Note: the PDK is modified. The flow below ran on IHP SG13G2 with a modified .lib file, in which the cells' delays, pin capacitances and power were randomly rescaled. The results are therefore not those of the original IHP SG13G2. The other PDK files (.lef, .gds, wire RC) are unchanged.

### src/rtl/byte_unstriping_rx.sv
// Reassembles a byte stream from four skewed lanes, each buffered in its own FIFO and drained round-robin 0->1->2->3.
// Output is registered: one cycle from FIFO head to data_out. Lanes get no back-pressure; writes to a full lane are dropped and flagged.
module byte_unstriping_rx #(
  parameter int WIDTH = 8,
  parameter int DEPTH = 4
) (
  input  logic             clk,
  input  logic             reset,
  input  logic [WIDTH-1:0] data_in0,
  input  logic [WIDTH-1:0] data_in1,
  input  logic [WIDTH-1:0] data_in2,
  input  logic [WIDTH-1:0] data_in3,
  input  logic             valid_in0,
  input  logic             valid_in1,
  input  logic             valid_in2,
  input  logic             valid_in3,
  input  logic             ready,
  output logic [WIDTH-1:0] data_out,
  output logic             valid_out,
  output logic [3:0]       overflow,
  output logic [3:0]       lane_empty
);

  localparam int AW = $clog2(DEPTH);

  logic [WIDTH-1:0] din [4];
  logic [3:0]       vin;
  logic [WIDTH-1:0] mem [4][DEPTH];
  logic [AW-1:0]    wr_ptr [4];
  logic [AW-1:0]    rd_ptr [4];
  logic [AW:0]      count [4];
  logic [1:0]       sel;
  logic             pop;
  logic [3:0]       pop_lane;
  logic [3:0]       full;
  logic [3:0]       wr_en;
  logic [3:0]       drop;

  assign din[0] = data_in0;
  assign din[1] = data_in1;
  assign din[2] = data_in2;
  assign din[3] = data_in3;
  assign vin    = {valid_in3, valid_in2, valid_in1, valid_in0};

  // A full lane still accepts a write when it is being popped in the same cycle.
  always_comb begin
    lane_empty = '0;
    full       = '0;
    pop_lane   = '0;
    wr_en      = '0;
    drop       = '0;
    pop        = 1'b0;
    for (int n = 0; n < 4; n++) begin
      lane_empty[n] = (count[n] == '0);
      full[n]       = (count[n] == (AW+1)'(DEPTH));
    end
    pop = ready & ~lane_empty[sel];
    for (int n = 0; n < 4; n++) begin
      pop_lane[n] = pop && (sel == 2'(n));
      wr_en[n]    = vin[n] & (~full[n] | pop_lane[n]);
      drop[n]     = vin[n] & full[n] & ~pop_lane[n];
    end
  end

  always_ff @(posedge clk) begin
    for (int n = 0; n < 4; n++) begin
      if (wr_en[n]) mem[n][wr_ptr[n]] <= din[n];
    end
  end

  always_ff @(posedge clk or negedge reset) begin
    if (!reset) begin
      for (int n = 0; n < 4; n++) begin
        wr_ptr[n] <= '0;
        rd_ptr[n] <= '0;
        count[n]  <= '0;
      end
      sel       <= 2'd0;
      data_out  <= '0;
      valid_out <= 1'b0;
      overflow  <= 4'b0000;
    end else begin
      for (int n = 0; n < 4; n++) begin
        if (wr_en[n])    wr_ptr[n] <= wr_ptr[n] + AW'(1);
        if (pop_lane[n]) rd_ptr[n] <= rd_ptr[n] + AW'(1);
        case ({wr_en[n], pop_lane[n]})
          2'b10:   count[n] <= count[n] + (AW+1)'(1);
          2'b01:   count[n] <= count[n] - (AW+1)'(1);
          default: count[n] <= count[n];
        endcase
      end
      overflow <= overflow | drop;
      if (pop) begin
        data_out  <= mem[sel][rd_ptr[sel]];
        valid_out <= 1'b1;
        sel       <= sel + 2'd1;
      end else begin
        valid_out <= 1'b0;
      end
    end
  end

endmodule

### config.mk
export PLATFORM = ihp-sg13g2
export DESIGN_NAME = byte_unstriping_rx
export DESIGN_NICKNAME = d
export VERILOG_FILES = /design/src/rtl/byte_unstriping_rx.sv
export SDC_FILE = /design/constraint.sdc
export NUM_CORES = 1
export LEC_CHECK = 0
export CAP_MARGIN = 20
export CELL_PAD_IN_SITES_DETAIL_PLACEMENT = 0
export CELL_PAD_IN_SITES_GLOBAL_PLACEMENT = 1
export CORE_MARGIN = 35
export CORE_UTILIZATION = 58
export DETAILED_ROUTE_END_ITERATION = 7
export DONT_BUFFER_PORTS = 1
export LIB_FILES = /design/modified/sg13g2_stdcell_typ_1p20V_25C.lib
export PLACE_DENSITY_LB_ADDON = 0.1
export SKIP_CTS_REPAIR_TIMING = 1
export SLEW_MARGIN = 20
export SYNTH_ARGS = -nofsm -noshare
export SYNTH_HDL_FRONTEND = slang
export SYNTH_SLANG_ARGS = --single-unit
### constraint.sdc
create_clock -name clk -period 4.4 [get_ports clk]
set_input_delay 0.88 -clock clk [delete_from_list [all_inputs] [get_ports clk]]
set_output_delay 0.88 -clock clk [all_outputs]
set_load 0.01 [all_outputs]
### ihp-sg13g2_excerpts/config.mk
# Excerpt of ihp-sg13g2/config.mk
# A value set with ?= is a default, which the design's own settings replace.
export DONT_USE_CELLS += \
sg13g2_lgcp_1 \
sg13g2_sighold \
sg13g2_slgcp_1 \
sg13g2_dfrbp_2
export CORE_MARGIN ?= 17.5
export PLACE_DENSITY ?= 0.65
export MIN_ROUTING_LAYER    ?= Metal2
export MAX_ROUTING_LAYER    ?= Metal5
### ihp-sg13g2_excerpts/tech.lef
# Excerpt of ihp-sg13g2/lef/sg13g2_tech.lef
LAYER Metal2
  TYPE ROUTING ;
  DIRECTION VERTICAL ;
  PITCH 0.48 ;
  WIDTH 0.20 ;
END Metal2
LAYER Metal3
  TYPE ROUTING ;
  DIRECTION HORIZONTAL ;
  PITCH 0.42 ;
  WIDTH 0.20 ;
END Metal3
LAYER Metal4
  TYPE ROUTING ;
  DIRECTION VERTICAL ;
  PITCH 0.48 ;
  WIDTH 0.20 ;
END Metal4
LAYER Metal5
  TYPE ROUTING ;
  DIRECTION HORIZONTAL ;
  PITCH 0.42 ;
  WIDTH 0.20 ;
END Metal5
# Excerpt of ihp-sg13g2/lef/sg13g2_stdcell.lef
SITE CoreSite
  CLASS CORE ;
  SIZE 0.48 BY 3.78 ;
END CoreSite
### ihp-sg13g2_excerpts/setRC.tcl
# Excerpt of ihp-sg13g2/setRC.tcl
# kohm/um and pF/um, for estimates until the routed wires are extracted.
set_layer_rc -layer Metal2 -resistance 2.53519E-03 -capacitance 1.69121E-04
set_layer_rc -layer Metal3 -resistance 1.54329E-03 -capacitance 1.82832E-04
set_layer_rc -layer Metal4 -resistance 6.31424E-04 -capacitance 1.66454E-04
set_layer_rc -layer Metal5 -resistance 6.84051E-04 -capacitance 8.57431E-05
set_wire_rc -signal -resistance 2.07259E-03 -capacitance 1.73072E-04
set_wire_rc -clock -resistance 2.48603E-03 -capacitance 1.44812E-04
### ihp-sg13g2_excerpts/modified/cells.lib
/* Modified .lib (not the original IHP SG13G2 values) */
/* An excerpt, not the whole library; the values are the modified ones that the flow read. It holds,
   for a selection of cell families, the type with the most total area after synthesis of the first
   run. It also covers part of the worst setup path after synthesis of the first run. Delay tables
   are given for some arcs of that path, cut to the rows and columns near its slews and loads. Where
   several tables fit an arc's edges, the slowest sets its delay; tables that set no delay on this
   path are left out. Further tables are examples, with their first few index points only. Other
   cells, attributes and tables are omitted. */
/* /design/modified/sg13g2_stdcell_typ_1p20V_25C.lib (modified) */
library (sg13g2_stdcell_typ_1p20V_25C) {
  delay_model : table_lookup;
  capacitive_load_unit (1,pf);
  leakage_power_unit : "1pW";
  time_unit : "1ns";
  voltage_unit : "1V";
  nom_voltage : 1.2;
  power_lut_template (POWER_7x7ds1) {
    variable_1 : input_transition_time;
    variable_2 : total_output_net_capacitance;
  }
  lu_table_template (TIMING_DELAY_7x7ds1) {
    variable_1 : input_net_transition;
    variable_2 : total_output_net_capacitance;
  }
  power_lut_template (passive_POWER_7x1ds1) {
    variable_1 : input_transition_time;
  }
  cell (sg13g2_a21oi_1) {
    area : 9.072;
    cell_leakage_power : 98.4502;
    pin (Y) {
      direction : "output";
      function : "!((A1*A2)+B1)";
      timing () {
        related_pin : "A1";
        timing_sense : negative_unate;
        timing_type : combinational;
        cell_rise (TIMING_DELAY_7x7ds1) {
          index_1 ("0.0186, 0.0966");
          index_2 ("0.001, 0.0234");
          values ( \
            "0.0450338, 0.171555", \
            "0.0697419, 0.202716" \
          );
        }
      }
    }
    pin (A1) {
      direction : "input";
      capacitance : 0.00295364;
    }
    pin (A2) {
      direction : "input";
      capacitance : 0.0029885;
    }
    pin (B1) {
      direction : "input";
      capacitance : 0.00282072;
    }
  }
  cell (sg13g2_and2_1) {
    area : 9.072;
    cell_leakage_power : 166.508;
    pin (X) {
      direction : "output";
      function : "(A*B)";
      timing () {
        related_pin : "A";
        timing_sense : positive_unate;
        timing_type : combinational;
        cell_rise (TIMING_DELAY_7x7ds1) {
          index_1 ("0.0186, 0.0966, 0.174");
          index_2 ("0.001, 0.0234");
          values ( \
            "0.106739, 0.217482", \
            "0.158564, 0.270874", \
            "0.192574, 0.306214" \
          );
        }
      }
    }
    pin (A) {
      direction : "input";
      capacitance : 0.00287309;
    }
    pin (B) {
      direction : "input";
      capacitance : 0.00286582;
    }
  }
  cell (sg13g2_buf_4) {
    area : 14.5152;
    pin (X) {
      direction : "output";
      function : "A";
      timing () {
        related_pin : "A";
        timing_sense : positive_unate;
        timing_type : combinational;
        cell_fall (TIMING_DELAY_7x7ds1) {
          index_1 ("0.0186, 0.0966, 0.174");
          index_2 ("0.001, 0.0936");
          values ( \
            "0.0992869, 0.201367", \
            "0.158754, 0.262437", \
            "0.197995, 0.304995" \
          );
        }
      }
    }
    pin (A) {
      direction : "input";
      capacitance : 0.00370215;
    }
  }
  cell (sg13g2_buf_8) {
    area : 23.5872;
    cell_leakage_power : 554.152;
    pin (X) {
      direction : "output";
      function : "A";
      timing () {
        related_pin : "A";
        timing_sense : positive_unate;
        timing_type : combinational;
        cell_rise (TIMING_DELAY_7x7ds1) {
          index_1 ("0.0966, 0.174");
          index_2 ("0.001, 0.1872");
          values ( \
            "0.148949, 0.266635", \
            "0.188059, 0.308867" \
          );
        }
      }
      internal_power () {
        related_pin : "A";
        rise_power (POWER_7x7ds1) {
          index_1 ("0.0186, 0.0966");
          index_2 ("0.001, 0.1872");
          values ( \
            "0.0317392, 0.0353691", \
            "0.0311139, 0.0336257" \
          );
        }
      }
    }
    pin (A) {
      direction : "input";
      capacitance : 0.00856578;
    }
  }
  cell (sg13g2_dfrbpq_1) {
    area : 48.9888;
    cell_leakage_power : 382.887;
    pin (Q) {
      direction : "output";
      function : "IQ";
      timing () {
        related_pin : "CLK";
        timing_sense : non_unate;
        timing_type : rising_edge;
        cell_rise (TIMING_DELAY_7x7ds1) {
          index_1 ("0.0186, 0.0966, 0.174");
          index_2 ("0.001, 0.0234, 0.039");
          values ( \
            "0.162564, 0.230418, 0.275467", \
            "0.201638, 0.27009, 0.315259", \
            "0.228334, 0.29666, 0.341818" \
          );
        }
      }
    }
    pin (CLK) {
      direction : "input";
      capacitance : 0.00301895;
      internal_power () {
        rise_power (passive_POWER_7x1ds1) {
          index_1 ("0.0186, 0.0966");
          values ( \
            "0.0135876, 0.0131124" \
          );
        }
      }
    }
    pin (D) {
      direction : "input";
      capacitance : 0.00154739;
    }
    pin (RESET_B) {
      direction : "input";
      capacitance : 0.00554446;
    }
    ff (IQ,IQN) {
      clear : "RESET_B'";
      clocked_on : "CLK";
      next_state : "D";
    }
  }
  cell (sg13g2_inv_1) {
    area : 5.4432;
    cell_leakage_power : 52.9227;
    pin (Y) {
      direction : "output";
      function : "!(A)";
      timing () {
        related_pin : "A";
        timing_sense : negative_unate;
        timing_type : combinational;
        cell_rise (TIMING_DELAY_7x7ds1) {
          index_1 ("0.0186, 0.0966, 0.174");
          index_2 ("0.001, 0.0234");
          values ( \
            "0.0281736, 0.116309", \
            "0.0545718, 0.174509", \
            "0.0677592, 0.220611" \
          );
        }
      }
    }
    pin (A) {
      direction : "input";
      capacitance : 0.00255203;
    }
  }
  cell (sg13g2_mux2_1) {
    area : 18.144;
    cell_leakage_power : 394.142;
    pin (X) {
      direction : "output";
      function : "(!S*A0)+(S*A1)";
      timing () {
        related_pin : "S";
        timing_sense : negative_unate;
        timing_type : combinational;
        when : "(A0 * !A1)";
        cell_fall (TIMING_DELAY_7x7ds1) {
          index_1 ("0.0186, 0.0966");
          index_2 ("0.001, 0.0234");
          values ( \
            "0.148309, 0.219012", \
            "0.184031, 0.254657" \
          );
        }
      }
      internal_power () {
        related_pin : "S";
        rise_power (POWER_7x7ds1) {
          index_1 ("0.0186, 0.0966");
          index_2 ("0.001, 0.0234");
          values ( \
            "0.0119813, 0.0124837", \
            "0.0118608, 0.0123377" \
          );
        }
      }
    }
    pin (A0) {
      direction : "input";
      capacitance : 0.00347569;
    }
    pin (A1) {
      direction : "input";
      capacitance : 0.00360576;
    }
    pin (S) {
      direction : "input";
      capacitance : 0.00631289;
    }
  }
  cell (sg13g2_nand2b_1) {
    area : 9.072;
    cell_leakage_power : 177.493;
    pin (Y) {
      direction : "output";
      function : "!(!A_N*B)";
    }
    pin (A_N) {
      direction : "input";
      capacitance : 0.00215249;
    }
    pin (B) {
      direction : "input";
      capacitance : 0.00290436;
    }
  }
  cell (sg13g2_nand3_1) {
    area : 9.072;
    pin (Y) {
      direction : "output";
      function : "!(A*B*C)";
      timing () {
        related_pin : "C";
        timing_sense : negative_unate;
        timing_type : combinational;
        cell_rise (TIMING_DELAY_7x7ds1) {
          index_1 ("0.0186, 0.0966, 0.174");
          index_2 ("0.001, 0.0234, 0.039");
          values ( \
            "0.0461383, 0.140964, 0.204978", \
            "0.0907778, 0.2052, 0.270546", \
            "0.116541, 0.257541, 0.329289" \
          );
        }
      }
    }
    pin (A) {
      direction : "input";
      capacitance : 0.00276458;
    }
    pin (B) {
      direction : "input";
      capacitance : 0.00288911;
    }
    pin (C) {
      direction : "input";
      capacitance : 0.00286;
    }
  }
  cell (sg13g2_nor2_2) {
    area : 10.8864;
    pin (Y) {
      direction : "output";
      function : "!(A+B)";
      timing () {
        related_pin : "B";
        timing_sense : negative_unate;
        timing_type : combinational;
        cell_rise (TIMING_DELAY_7x7ds1) {
          index_1 ("0.0966, 0.174, 0.3294");
          index_2 ("0.001, 0.0234, 0.039");
          values ( \
            "0.0629336, 0.162555, 0.219508", \
            "0.0758181, 0.197168, 0.259159", \
            "0.0936867, 0.250096, 0.325358" \
          );
        }
      }
    }
    pin (A) {
      direction : "input";
      capacitance : 0.00504889;
    }
    pin (B) {
      direction : "input";
      capacitance : 0.00487576;
    }
  }
  cell (sg13g2_nor3_2) {
    area : 16.3296;
    cell_leakage_power : 172.71;
    pin (Y) {
      direction : "output";
      function : "!(A+B+C)";
    }
    pin (A) {
      direction : "input";
      capacitance : 0.00501093;
    }
    pin (B) {
      direction : "input";
      capacitance : 0.00500407;
    }
    pin (C) {
      direction : "input";
      capacitance : 0.00484751;
    }
  }
  cell (sg13g2_o21ai_1) {
    area : 9.072;
    cell_leakage_power : 159.566;
    pin (Y) {
      direction : "output";
      function : "!((A1+A2)*B1)";
      timing () {
        related_pin : "A1";
        timing_sense : negative_unate;
        timing_type : combinational;
        cell_rise (TIMING_DELAY_7x7ds1) {
          index_1 ("0.0186, 0.0966, 0.174");
          index_2 ("0.001, 0.0234");
          values ( \
            "0.0768677, 0.257171", \
            "0.109651, 0.294437", \
            "0.130967, 0.32633" \
          );
        }
      }
    }
    pin (A1) {
      direction : "input";
      capacitance : 0.003911;
    }
    pin (A2) {
      direction : "input";
      capacitance : 0.0038751;
    }
    pin (B1) {
      direction : "input";
      capacitance : 0.00372317;
    }
  }
  cell (sg13g2_or3_1) {
    area : 12.7008;
    cell_leakage_power : 170.692;
    pin (X) {
      direction : "output";
      function : "(A+B+C)";
      timing () {
        related_pin : "A";
        timing_sense : positive_unate;
        timing_type : combinational;
        cell_rise (TIMING_DELAY_7x7ds1) {
          index_1 ("0.0186, 0.0966, 0.174");
          index_2 ("0.001, 0.0234");
          values ( \
            "0.0581008, 0.118977", \
            "0.0948978, 0.156129", \
            "0.119915, 0.182129" \
          );
        }
      }
    }
    pin (A) {
      direction : "input";
      capacitance : 0.00290554;
    }
    pin (B) {
      direction : "input";
      capacitance : 0.00283095;
    }
    pin (C) {
      direction : "input";
      capacitance : 0.00269145;
    }
  }
  cell (sg13g2_tiehi) {
    area : 7.2576;
    cell_leakage_power : 72.002;
    pin (L_HI) {
      direction : "output";
      function : "1";
    }
  }
  cell (sg13g2_xnor2_1) {
    area : 14.5152;
    cell_leakage_power : 216.191;
    pin (Y) {
      direction : "output";
      function : "!(A^B)";
      timing () {
        related_pin : "A";
        timing_sense : non_unate;
        timing_type : combinational;
        cell_rise (TIMING_DELAY_7x7ds1) {
          index_1 ("0.0186, 0.0966");
          index_2 ("0.001, 0.0234");
          values ( \
            "0.0886656, 0.303856", \
            "0.133559, 0.35629" \
          );
        }
      }
    }
    pin (A) {
      direction : "input";
      capacitance : 0.00562179;
    }
    pin (B) {
      direction : "input";
      capacitance : 0.00508831;
    }
  }
}
# results with the modified .lib
# After elaboration in Yosys (flattened, before gate mapping)
# Memory sizes are Yosys's and may differ from the RTL's.
# Cells that the tools add are included.
# word_totals
ff_bits	43
ram_bits	128
inputBits	39
output_inout_bits	17
elab_cells	139
mem_count	1
# classes
add_sub_neg	17
n_lt_le_gt_ge	11
n_eq_ne	15
n_mux	29
n_bitwise	33
n_reduce_logical	17
# memory_table
name	depth	width	rd	rd_ports_with_merged_regs	wr	line_no	text
mem	4	32	1	0	4	28	logic [WIDTH-1:0] mem [4][DEPTH];
# ops
operator	count
32-bit 2-to-1 mux	4
8-bit demux with 2-bit select	4
8-bit 2-to-1 mux	6
3-bit case mux with 2 select lines	4
2-bit by 1-bit adder with 2-bit output, second input constant	9
3-bit >= comparator, second input constant	6
2-bit inverter with 3-bit output	6
8-bit binary-select mux with 2-bit select	1
1-bit AND	13
3-bit by 1-bit adder with 3-bit output, second input constant	4
2-bit equality test, second input constant	6
3-bit equality test, second input constant	4
3-bit zero test	4
3-bit by 1-bit less-than comparator with 1-bit output, second input constant	4
3-bit by 1-bit subtractor with 3-bit output, second input constant	4
2-bit by 1-bit equality test with 1-bit output, second input constant	5
1-bit inverter	9
1-bit logical AND	8
2-bit nonzero test	4
1-bit 2-to-1 mux	6
2-bit binary-select mux with 2-bit select	1
2-bit 2-to-1 mux	2
1-bit bitwise OR	4
4-bit bitwise OR	1
other kinds (3)	3

# Logic depth before layout (Yosys ltp)
# Gate-level depths: netlist of the first run.
# depth
depth_word	10
ltp_mapped	8
depth_no_buf	5

# Worst setup path after synthesis of the first run
# Ideal clock, no wire load.
# synth_path
path_kind	in2reg
start	input port ready
end	memory mem[2][16] (netlist bit)
setup_ps	128
arrival_ps	1944
required_ps	4272
slack_ps	2329
path_stages	7
n_path_buf	2
path_cell_list	nand3b_1 > buf_4 > nand3_1 > nand3_1 > nor2_2 > buf_8 > mux2_1
# synth_lines
element	line_no	text
start, declared	17	input logic ready,
end, declared	28	

# Final worst setup path of the first run
# layout_path
start	register sel[1]
end	register data_out[0]
# layout_between
elab_chain_cells	8
elab_cells_between_ends	13
# layout_rtl
element	line_no	text
start, declared	32	logic [1:0] sel;
start signal, assigned	96	sel <= sel + 2'd1;
2-bit inverter with 3-bit output (implied by the code)	94	data_out <= mem[sel][rd_ptr[sel]];
2-bit binary-select mux with 2-bit select	94	
2-bit 2-to-1 mux (implied by the code) (2 in a row)	94	
2-bit inverter with 3-bit output (implied by the code)	94	
8-bit binary-select mux with 2-bit select	94	
8-bit 2-to-1 mux (implied by the code) (2 in a row)	94	
end signal, assigned	94	
end, declared	18	output logic [WIDTH-1:0] data_out,
# Several ways; a longest one is shown, not always the timed one. The select of a mux whose other input is x is not followed.
# A chain may end at the register's enable or synchronous reset.

# Use of the excerpt's cells after synthesis of the first run
# synth_cell_usage
cell	count	area_um2
dfrbpq_1	171	8377.1
mux2_1	139	2522.0
buf_8	11	259.5
xnor2_1	16	232.2
buf_4	11	159.7
nor3_2	7	114.3
nand2b_1	10	90.7
o21ai_1	10	90.7
nand3_1	9	81.6
nor2_2	6	65.3
a21oi_1	6	54.4
inv_1	10	54.4
and2_1	5	45.4
or3_1	3	38.1
tiehi	1	7.3
other types (19)	109	2267.9
total	524	14460.7

# Worst setup path after synthesis of the first run, arc by arc
# Ideal clock, no wire load.
# synth_path_start
path_kind	in2reg
input_arrival_ns	0.8800
# synth_path_arcs
cell	arc	edge_in_out	input_transition_ns	fanout	output_load_pF	cell_delay_ns	out_arrival_ns
nand3b_1	C->Y	rise->fall	0.0000	1	0.0036	0.1023	0.9823
buf_4	A->X	fall->fall	0.0869	5	0.0167	0.1689	1.1512
nand3_1	C->Y	fall->rise	0.0477	4	0.0119	0.1127	1.2639
nand3_1	C->Y	rise->fall	0.1119	2	0.0098	0.2094	1.4732
nor2_2	B->Y	fall->rise	0.1744	1	0.0087	0.1176	1.5909
buf_8	A->X	rise->rise	0.0972	8	0.0510	0.1808	1.7717
mux2_1	S->X	rise->fall	0.0661	1	0.0016	0.1718	1.9435
# synth_capture
arrival_ns	1.9435
required_ns	4.2725
slack_ns	2.3290

# results with the modified .lib
==> results of run 1 <==
-- stage by stage --
stage          worst slack [ns]  cells  power, mW
2_1_floorplan              2.33    651       6.17
3_3_place_gp               1.42    630       6.53
3_5_place_dp               1.37    630       6.58
4_1_cts                    1.30    690       8.07
5_1_grt                    1.15    690       8.31
6_report                   1.39    690       8.03
-- Yosys cell counts (5+ instances only) --
cell type,n
dfrbpq_1,171
mux2_1,139
mux4_1,42
xnor2_1,16
buf_4,11
buf_8,11
inv_1,10
nand2b_1,10
o21ai_1,10
buf_2,9
nand2_1,9
nand3_1,9
nor2_1,8
nand4_1,7
nor3_1,7
nor3_2,7
a21oi_1,6
nor2_2,6
xor2_1,6
and2_1,5
buf_1,5
-- routing by layer --
layer	share of wire [%]	routed length, um
Metal5	0	0
Metal4	2.5	651
Metal3	46	12000
Metal2	52	13500
-- critical path: stages, from the launching register on --
cell,delay [ns]
dfrbpq_1,0.28
buf_1,0.49
buf_1,0.61
buf_1,0.76
mux4_1,0.40
mux4_1,0.22
mux2_1,0.13
-- power breakdown --
part | internal (mW) | total [mW] | switching (mW)
registers | 3.92 | 4.32 | 0.401
logic | 1.50 | 2.22 | 0.716
clock network | 0.977 | 1.50 | 0.520
-- sequential cells by signal, summed over array words and instances (netlist names) --
signal     flops
wr_ptr         8
overflow       4
count         12
valid_out      1
data_out       8
sel            2
mem          128
rd_ptr         8
-- worst min-delay path by stage --
stage,start,to,slack (ns),cells after the start
2_1_floorplan,rd_ptr[5],rd_ptr[5],0.31,1
3_3_place_gp,mem[0][27],mem[0][27],0.33,1
3_5_place_dp,mem[0][25],mem[0][25],0.33,1
4_1_cts,data_in0[6],mem[0][22],0.33,1
5_1_grt,data_in0[6],mem[0][6],0.30,1
6_report,reset,overflow[2],0.34,0
-- cells by family (layout without fill, tap and decap cells) --
kind of cell,count (synthesis),after routing,share of synthesized area (%)
compound gates,20,20,1.34
xor+xnor,22,22,2.21
buf+inv,46,85,4.09
flops,171,171,57.9
mux,181,181,28.5
other cells,1,128,0.0502
simple gates,83,83,5.87
-- layout make-up --
type	count	share of cell area, %
timing repair buffer	15	0.657
sequential	171	50.6
tie	128	5.61
inverter	10	0.329
multi-input combinational	306	33.1
clock buffer	60	9.69
==> impl_metrics.env, run 1 <==
export IMPL_rows=41
export IMPL_path_class="flop to flop"
export IMPL_holdWs_ns=0.339
export IMPL_drtIter0Drc=165
export IMPL_drt_pass1_iter_count=5
export IMPL_top_usage_layer="Metal2"
export IMPL_syn_inst=524
export IMPL_fp_dieW_um=228
export IMPL_grt_pass1_vias=4665
export IMPL_via_count=4424
export IMPL_clk_pin_slew_worst_paths_ns=0.04
export IMPL_ff_latch_area_mm2=0.00838
export IMPL_endpoint_kind="flop"
export IMPL_grt_total_usage_pct=6.76
export IMPL_max_slew_margin_pct=47.1
export IMPL_p_leak_nw=727
export IMPL_synth_seq_cells=171
export IMPL_num_nets_final=720
export IMPL_gp_congestion=0.491
export IMPL_grt_setup_unrepaired="false"
export IMPL_synthDominantCellAreaShare_pct=57.9
export IMPL_fin_crit_ns=3.01
export IMPL_multi_input_comb_area_mm2=0.00548
export IMPL_synth_distinct_cells=34
export IMPL_cts_sinks=171
export IMPL_fmax_ghz=0.332
export IMPL_worstRegToRegCells=6
export IMPL_wl_per_cell_um=37.8
export IMPL_drt_total_wl_um=26100
export IMPL_reg2reg_slack_ns=1.39
export IMPL_mostFrequentLayoutCells="171 x dfrbpq_1, 139 x mux2_1, 128 x tiehi"
export IMPL_grt_antenna_before_repair=0
export IMPL_areaGrowthSynthToFinish_pct=14.5
export IMPL_place_hpwl_um=18500
export IMPL_metal2_usage_pct=16.6
export IMPL_synthTopCellsByArea="dfrbpq_1 58%, mux2_1 17%, mux4_1 11%, buf_8 1.8%, xnor2_1 1.6%"
export IMPL_maxCapViolations=0
export IMPL_setup_viol=0
export IMPL_initial_core_util_pct=59.3
export IMPL_tightest_slew_ns=1.33
export IMPL_grt_first_pass_wirelength_um=37900
export IMPL_final_util_pct=67.9
export IMPL_io_pin_count=56
export IMPL_vdd_ir_drop_max_uv=3850
export IMPL_yosys_area_top_type="dfrbpq_1"
export IMPL_overflow=0
export IMPL_die_area_mm2=0.0519
export IMPL_cp_data_arrival_time_ns=3.54
export IMPL_hold_viol_final=0
export IMPL_crit_path_max_fanout=8
export IMPL_antenna_left=0
export IMPL_status="finished with violations"
export IMPL_placed_area_mm2=0.0150
export IMPL_reg2reg_from="sel[1]"
export IMPL_grt_use_metal3_pct=11.0
export IMPL_seq_area_frac_synth_pct=57.9
export IMPL_violations="max-fanout violations"
export IMPL_maxSlewViolCount=0
export IMPL_syn_area_mm2=0.0145
export IMPL_tns_ns=0
export IMPL_cts_tree="built"
export IMPL_ys_flop_type="dfrbpq_1"
export IMPL_syn_avg_cell_area_um2=27.6
export IMPL_io_buffers=0
export IMPL_antenna_cells=0
export IMPL_r2r_end="data_out[0]"
export IMPL_power_density_mw_per_mm2=485
export IMPL_start_kind="flop"
export IMPL_ys_warn_count=1
export IMPL_skew_ns=0.00987
export IMPL_chipHeight_um=228
export IMPL_root_buffer="buf_8"
export IMPL_finalCritPeriodShare_pct=68.5
export IMPL_cts_htree_levels=5
export IMPL_coreArea_mm2=0.0244
export IMPL_use_metal4_pct=0.00833
export IMPL_num_tap_cells=0
export IMPL_cp_endpoint="data_out[0]"
export IMPL_drcViolationCount=0
export IMPL_stdcell_area_mm2=0.0166
export IMPL_cp_required_ns=4.93
export IMPL_critPathLaunch="sel[1]"
export IMPL_numCtsBuffers=49
export IMPL_final_common_cell="dfrbpq_1"
export IMPL_grt_max_degree=44
export IMPL_fillCellCount=1015
export IMPL_clockBufferDepth=3
export IMPL_drv_fanout=1
export IMPL_vias_per_cell=6.41
export IMPL_min_path_type="input port to async pin"
export IMPL_clock_latency_ns=0.65
export IMPL_drive_above_1_share_pct=10.9
No activity file was read; power rests on OpenSTA's default activity.
==> inputs of run 2 (changes only) <==
ABC_AREA = 1   (was default)
CORE_UTILIZATION = 50   (was 58)
clock period = 2.82 ns   (was 4.4 ns; I/O delays follow)
# results with the modified .lib
==> impl_metrics.env, run 2 <==
export IMPL_cp_data_arrival_time_ns=2.77
export IMPL_die_area_mm2=0.0602
export IMPL_vdd_ir_drop_max_uv=6770
export IMPL_areaGrowthSynthToFinish_pct=17.4
export IMPL_cp_required_ns=3.34
export IMPL_clockBufferDepth=3
export IMPL_final_util_pct=60.6
export IMPL_fillCellCount=1622
export IMPL_grt_max_degree=44
export IMPL_numCtsBuffers=49
export IMPL_layout_setup_ws_ns=0.570
export IMPL_max_slew_margin_pct=83.5
export IMPL_antenna_left=0
export IMPL_dp_cells=1126
export IMPL_power_density_mw_per_mm2=648
export IMPL_synth_most_common_cell="nor2_1"
export IMPL_grt_first_pass_wirelength_um=51600
export IMPL_synth_distinct_cells=27
export IMPL_min_path_type="input port to async pin"
export IMPL_stdcell_area_mm2=0.0181
export IMPL_clock_latency_ns=0.65
export IMPL_synth_commonest_cells="188 x nor2_1, 171 x dfrbpq_1, 165 x a21oi_1"
export IMPL_placed_area_mm2=0.0162
export IMPL_grt_total_usage_pct=7.45
export IMPL_cts_tree="built"
export IMPL_overflow=0
export IMPL_seq_area_frac_synth_pct=54.5
export IMPL_cts_sinks=171
export IMPL_drive_above_1_share_pct=7.76
export IMPL_ys_flop_type="dfrbpq_1"
export IMPL_io_buffers=0
export IMPL_initial_core_util_pct=51.6
export IMPL_drt_total_wl_um=34500
export IMPL_skew_ns=0.0107
export IMPL_cts_htree_levels=5
export IMPL_wl_per_cell_um=28.8
export IMPL_violations="max-fanout violations"
export IMPL_mostFrequentLayoutCells="188 x nor2_1, 171 x dfrbpq_1, 165 x a21oi_1"
export IMPL_finalCritPeriodShare_pct=79.8
export IMPL_worstRegToRegCells=10
export IMPL_drv_fanout=1
export IMPL_syn_inst=979
export IMPL_maxCapViolations=0
export IMPL_largest_reg_flops=128
export IMPL_synth_seq_cells=171
export IMPL_hold_viol_final=0
export IMPL_drtIter0Drc=485
export IMPL_root_buffer="buf_8"
export IMPL_synthTopCellsByArea="dfrbpq_1 54%, a21oi_1 9.7%, nor2_1 8.9%, nor3_1 6.4%, a22oi_1 4.2%"
export IMPL_crit_path_max_fanout=8
export IMPL_path_class="flop to flop"
export IMPL_grt_pass1_vias=7210
export IMPL_clk_pin_slew_worst_paths_ns=0.05
export IMPL_antenna_cells=0
export IMPL_tns_ns=0
export IMPL_vias_per_cell=6.01
export IMPL_tightest_slew_ns=0.415
export IMPL_io_pin_count=56
export IMPL_ys_warn_count=1
export IMPL_yosys_area_top_type="dfrbpq_1"
export IMPL_fmax_ghz=0.444
export IMPL_syn_area_mm2=0.0154
export IMPL_gp_congestion=0.509
export IMPL_fin_crit_ns=2.25
export IMPL_num_tap_cells=0
export IMPL_status="finished with violations"
export IMPL_grt_antenna_before_repair=0
export IMPL_drt_pass1_iter_count=5
export IMPL_via_count=7205
export IMPL_instances_no_fill=1199
export IMPL_coreArea_mm2=0.0298
export IMPL_pre_cts_slack_ns=0.504
export IMPL_synthDominantCellAreaShare_pct=54.5
export IMPL_final_common_cell="nor2_1"
export IMPL_grt_setup_unrepaired="false"
export IMPL_rows=45
export IMPL_num_nets_final=1229
export IMPL_chipHeight_um=245
export IMPL_setup_viol=0
export IMPL_maxSlewViolCount=0
export IMPL_endpoint_kind="flop"
export IMPL_drcViolationCount=0
export IMPL_fp_dieW_um=245
export IMPL_p_leak_nw=934
export IMPL_place_hpwl_um=26800
export IMPL_syn_avg_cell_area_um2=15.7
export IMPL_start_kind="flop"
[run 2: cell types whose count changed after synthesis, moves of 42 or more]
cell,change
inv_1,+79
a22oi_1,+58
nor3_1,+101
mux2_1,-139
a21oi_1,+159
nor2_1,+180
mux4_1,-42
[run 2: logic make-up after synthesis]
kind of cell / synth area share, %
AO/OA/AOI/OAI: 15.5
buffers and inverters: 7.68
AND/OR/NAND/NOR: 21.2
flip-flops: 54.5
other: 0.0472
XOR/XNOR: 1.13
[run 2: power by group]
group	total, mW	internal [mW]	switching (mW)
clock	2.35	1.52	0.825
sequential	6.52	5.95	0.568
combinational	2.84	1.01	1.83
[run 2: per-stage QoR]
stage	total power [mW]	hold slack, ns
floorplan	8.39	0.279
global placement	9.32	0.294
detailed placement	9.37	0.294
CTS	11.7	-0.00493
global route	12.3	0.0000921
finish	11.7	0.0221
[run 2: path summary, 6_finish.rpt]
kind                                to  slack [ns]        start
hold / removal               wr_ptr[2]        0.02        reset
max in group asynchronous     count[8]        2.73        reset
hold reg to reg             mem[3][14]        0.31   mem[3][14]
setup reg to reg           data_out[7]        0.57       sel[1]
setup / recovery           data_out[7]        0.57       sel[1]
min in group clk            mem[0][20]        0.04  data_in0[4]
[run 2: final cells by class]
type,instances,area [um2],area share (%)
Multi-Input combinational cell,653,5810,32.2
Tie cell,128,929,5.15
Clock buffer,60,1600,8.88
Sequential cell,171,8380,46.4
Inverter,97,557,3.09
Timing Repair Buffer,90,775,4.29
[run 2: layer usage]
layer	GRT usage (%)	wire length [um]	share of wire [%]
Metal2	17.8	17500	51
Metal4	0.288	1390	4.0
Metal5	0	52	0.15
Metal3	12.2	15600	45
[run 2: worst max-delay path: stages (launching register included)]
cell	delay (ns)
dfrbpq_1	0.23
inv_2	0.06
nor2_1	0.18
buf_1	0.38
buf_1	0.35
buf_1	0.33
a22oi_1	0.17
and2_1	0.20
a21oi_1	0.08
a21oi_1	0.08
a22oi_1	0.07
==> inputs of run 3 (changes only) <==
CORE_UTILIZATION = 45   (was 50)
clock period = 2 ns   (was 2.82 ns; I/O delays follow)
# results with the modified .lib
==> impl_metrics.env, run 3 (synthesis gave the netlist of run 2 again) <==
export IMPL_status="finished with violations"
export IMPL_violations="max-fanout violations"
export IMPL_final_common_cell="nor2_1"
export IMPL_cts_htree_levels=5
export IMPL_clk_pin_slew_worst_paths_ns=0.04
export IMPL_io_pin_count=56
export IMPL_drive_above_1_share_pct=12.1
export IMPL_gp_congestion=0.489
export IMPL_die_area_mm2=0.0650
export IMPL_fillCellCount=1848
export IMPL_via_count=7387
export IMPL_numCtsBuffers=49
export IMPL_grt_pass1_vias=7230
export IMPL_cp_slowest_cell="buf_4"
export IMPL_crit_top_cell="nor2_2"
export IMPL_whs_endpoint="count[4]"
export IMPL_placed_area_mm2=0.0167
export IMPL_fmax_ghz=0.514
export IMPL_start_kind="flop"
export IMPL_maxCapViolations=0
export IMPL_mostFrequentLayoutCells="184 x nor2_1, 170 x dfrbpq_1, 165 x a21oi_1"
export IMPL_grt_setup_unrepaired="true"
export IMPL_power_density_mw_per_mm2=884
export IMPL_drtIter0Drc=385
export IMPL_clock_latency_ns=0.66
export IMPL_num_tap_cells=0
export IMPL_clockBufferDepth=3
export IMPL_hold_viol_final=0
export IMPL_areaGrowthSynthToFinish_pct=25.6
export IMPL_antenna_cells=0
export IMPL_largest_reg_flops=128
export IMPL_crit_path_max_fanout=8
export IMPL_io_buffers=0
export IMPL_overflow=0
export IMPL_drt_pass1_iter_count=5
export IMPL_endpoint_kind="flop"
export IMPL_cp_data_arrival_time_ns=2.47
export IMPL_finalCritPeriodShare_pct=97.3
export IMPL_vias_per_cell=5.82
export IMPL_coreArea_mm2=0.0335
export IMPL_wl_metal4_um=910
export IMPL_whs_path_depth=4
export IMPL_grt_total_usage_pct=7.11
export IMPL_cp_required_ns=2.53
export IMPL_initial_core_util_pct=45.9
export IMPL_p_leak_nw=1150
export IMPL_r2r_end="mem[2][29]"
export IMPL_top_layer="Metal5"
export IMPL_tightest_slew_ns=1.33
export IMPL_worstPathCellList="inv_2 > nor2_2 > nand3_1 > nand2_2 > nor3_2 > nor2b_2 > nor2_2 > buf_4 > buf_8 > a21oi_1 > nor2_1"
export IMPL_max_slew_margin_pct=47.0
export IMPL_cts_sinks=171
export IMPL_skew_ns=0.0275
export IMPL_worstRegToRegCells=11
export IMPL_slowest_delay_ns=0.32
export IMPL_cts_tree="built"
export IMPL_stdcell_area_mm2=0.0193
export IMPL_path_class="flop to flop"
export IMPL_setup_viol=0
export IMPL_tns_ns=0
export IMPL_wl_metal2_um=18500
export IMPL_hp_start="valid_in2"
export IMPL_root_buffer="buf_8"
export IMPL_reg2reg_from="sel[1]"
export IMPL_num_nets_final=1300
export IMPL_chipHeight_um=255
export IMPL_wl_per_cell_um=28.5
export IMPL_fin_crit_ns=1.95
export IMPL_grt_antenna_before_repair=0
export IMPL_final_util_pct=57.6
export IMPL_reg2reg_slack_ns=0.05
export IMPL_drcViolationCount=0
export IMPL_drt_total_wl_um=36200
export IMPL_maxSlewViolCount=0
export IMPL_grt_first_pass_wirelength_um=52400
export IMPL_vdd_ir_drop_max_uv=15100
export IMPL_grt_max_degree=44
export IMPL_wl_metal3_um=16700
export IMPL_rows=48
export IMPL_place_hpwl_um=27600
export IMPL_min_path_type="input port to flop"
export IMPL_fp_dieW_um=255
export IMPL_drv_fanout=3
export IMPL_antenna_left=0
==> run 3: cell count changes in the layout (fill, tap and decap cells not counted), moves of 2 or more <==
cell,before,now
buf_1,75,70
buf_4,0,6
nor2_1,188,184
buf_8,33,56
dlygate4sd3_1,13,39
inv_1,89,87
nor2_2,10,14
buf_2,13,34
nand2_2,5,7
nand2_1,35,33
==> run 3: how the worst max path moves through the flow <==
stage | from | end | slack (ns) | cells past startpoint
global placement | sel[0] | data_out[7] | -0.06 | 10
global route | count[9] | mem[2][29] | -0.06 | 11
CTS | sel[0] | data_out[1] | -0.33 | 10
detailed placement | sel[0] | data_out[1] | -0.33 | 10
finish | sel[1] | mem[2][29] | 0.05 | 11
floorplan | sel[0] | mem[0][22] | 0.25 | 13
==> run 3: final cells by class <==
| type | instances | area, um2 | area share [%] |
|---|---|---|---|
| Tie cell | 128 | 929 | 4.81 |
| Inverter | 97 | 564 | 2.92 |
| Clock buffer | 60 | 1600 | 8.31 |
| Multi-Input combinational cell | 653 | 5850 | 30.3 |
| Sequential cell | 171 | 8380 | 43.4 |
| Timing Repair Buffer | 161 | 1980 | 10.3 |
==> run 3: routing by layer <==
layer,track usage [%],up-vias
Metal2,17.1,3322
Metal4,0,2
Metal3,11.9,160
Metal5,0,-
Metal1,-,3903
==> run 3: where the power goes <==
part           total [mW]  internal (mW)  switching [mW]
Combinational        4.59           1.81            2.78
Sequential           9.16           8.39           0.774
Clock                3.32           2.15            1.16
Total                17.1           12.3            4.71
==> run 3: stage by stage <==
| step | power, mW | hold slack [ns] | std cells | setup slack [ns] |
|---|---|---|---|---|
| 6_report | 17.1 | 0.0727 | 1270 | 0.0536 |
| 4_1_cts | 16.8 | -0.180 | 1222 | -0.327 |
| 2_1_floorplan | 11.8 | 0.279 | 1106 | 0.247 |
| 5_1_grt | 17.9 | 0.0157 | 1270 | -0.0611 |
| 3_5_place_dp | 13.5 | 0.297 | 1162 | -0.334 |
| 3_3_place_gp | 13.4 | 0.292 | 1161 | -0.0627 |
==> run 3: worst max-delay path: cells and delay by family (launching register included) <==
kind / cells / cell delay, ns
compound gates: 1 / 0.08
buf+inv: 3 / 0.56
flops: 1 / 0.23
simple gates: 7 / 0.96
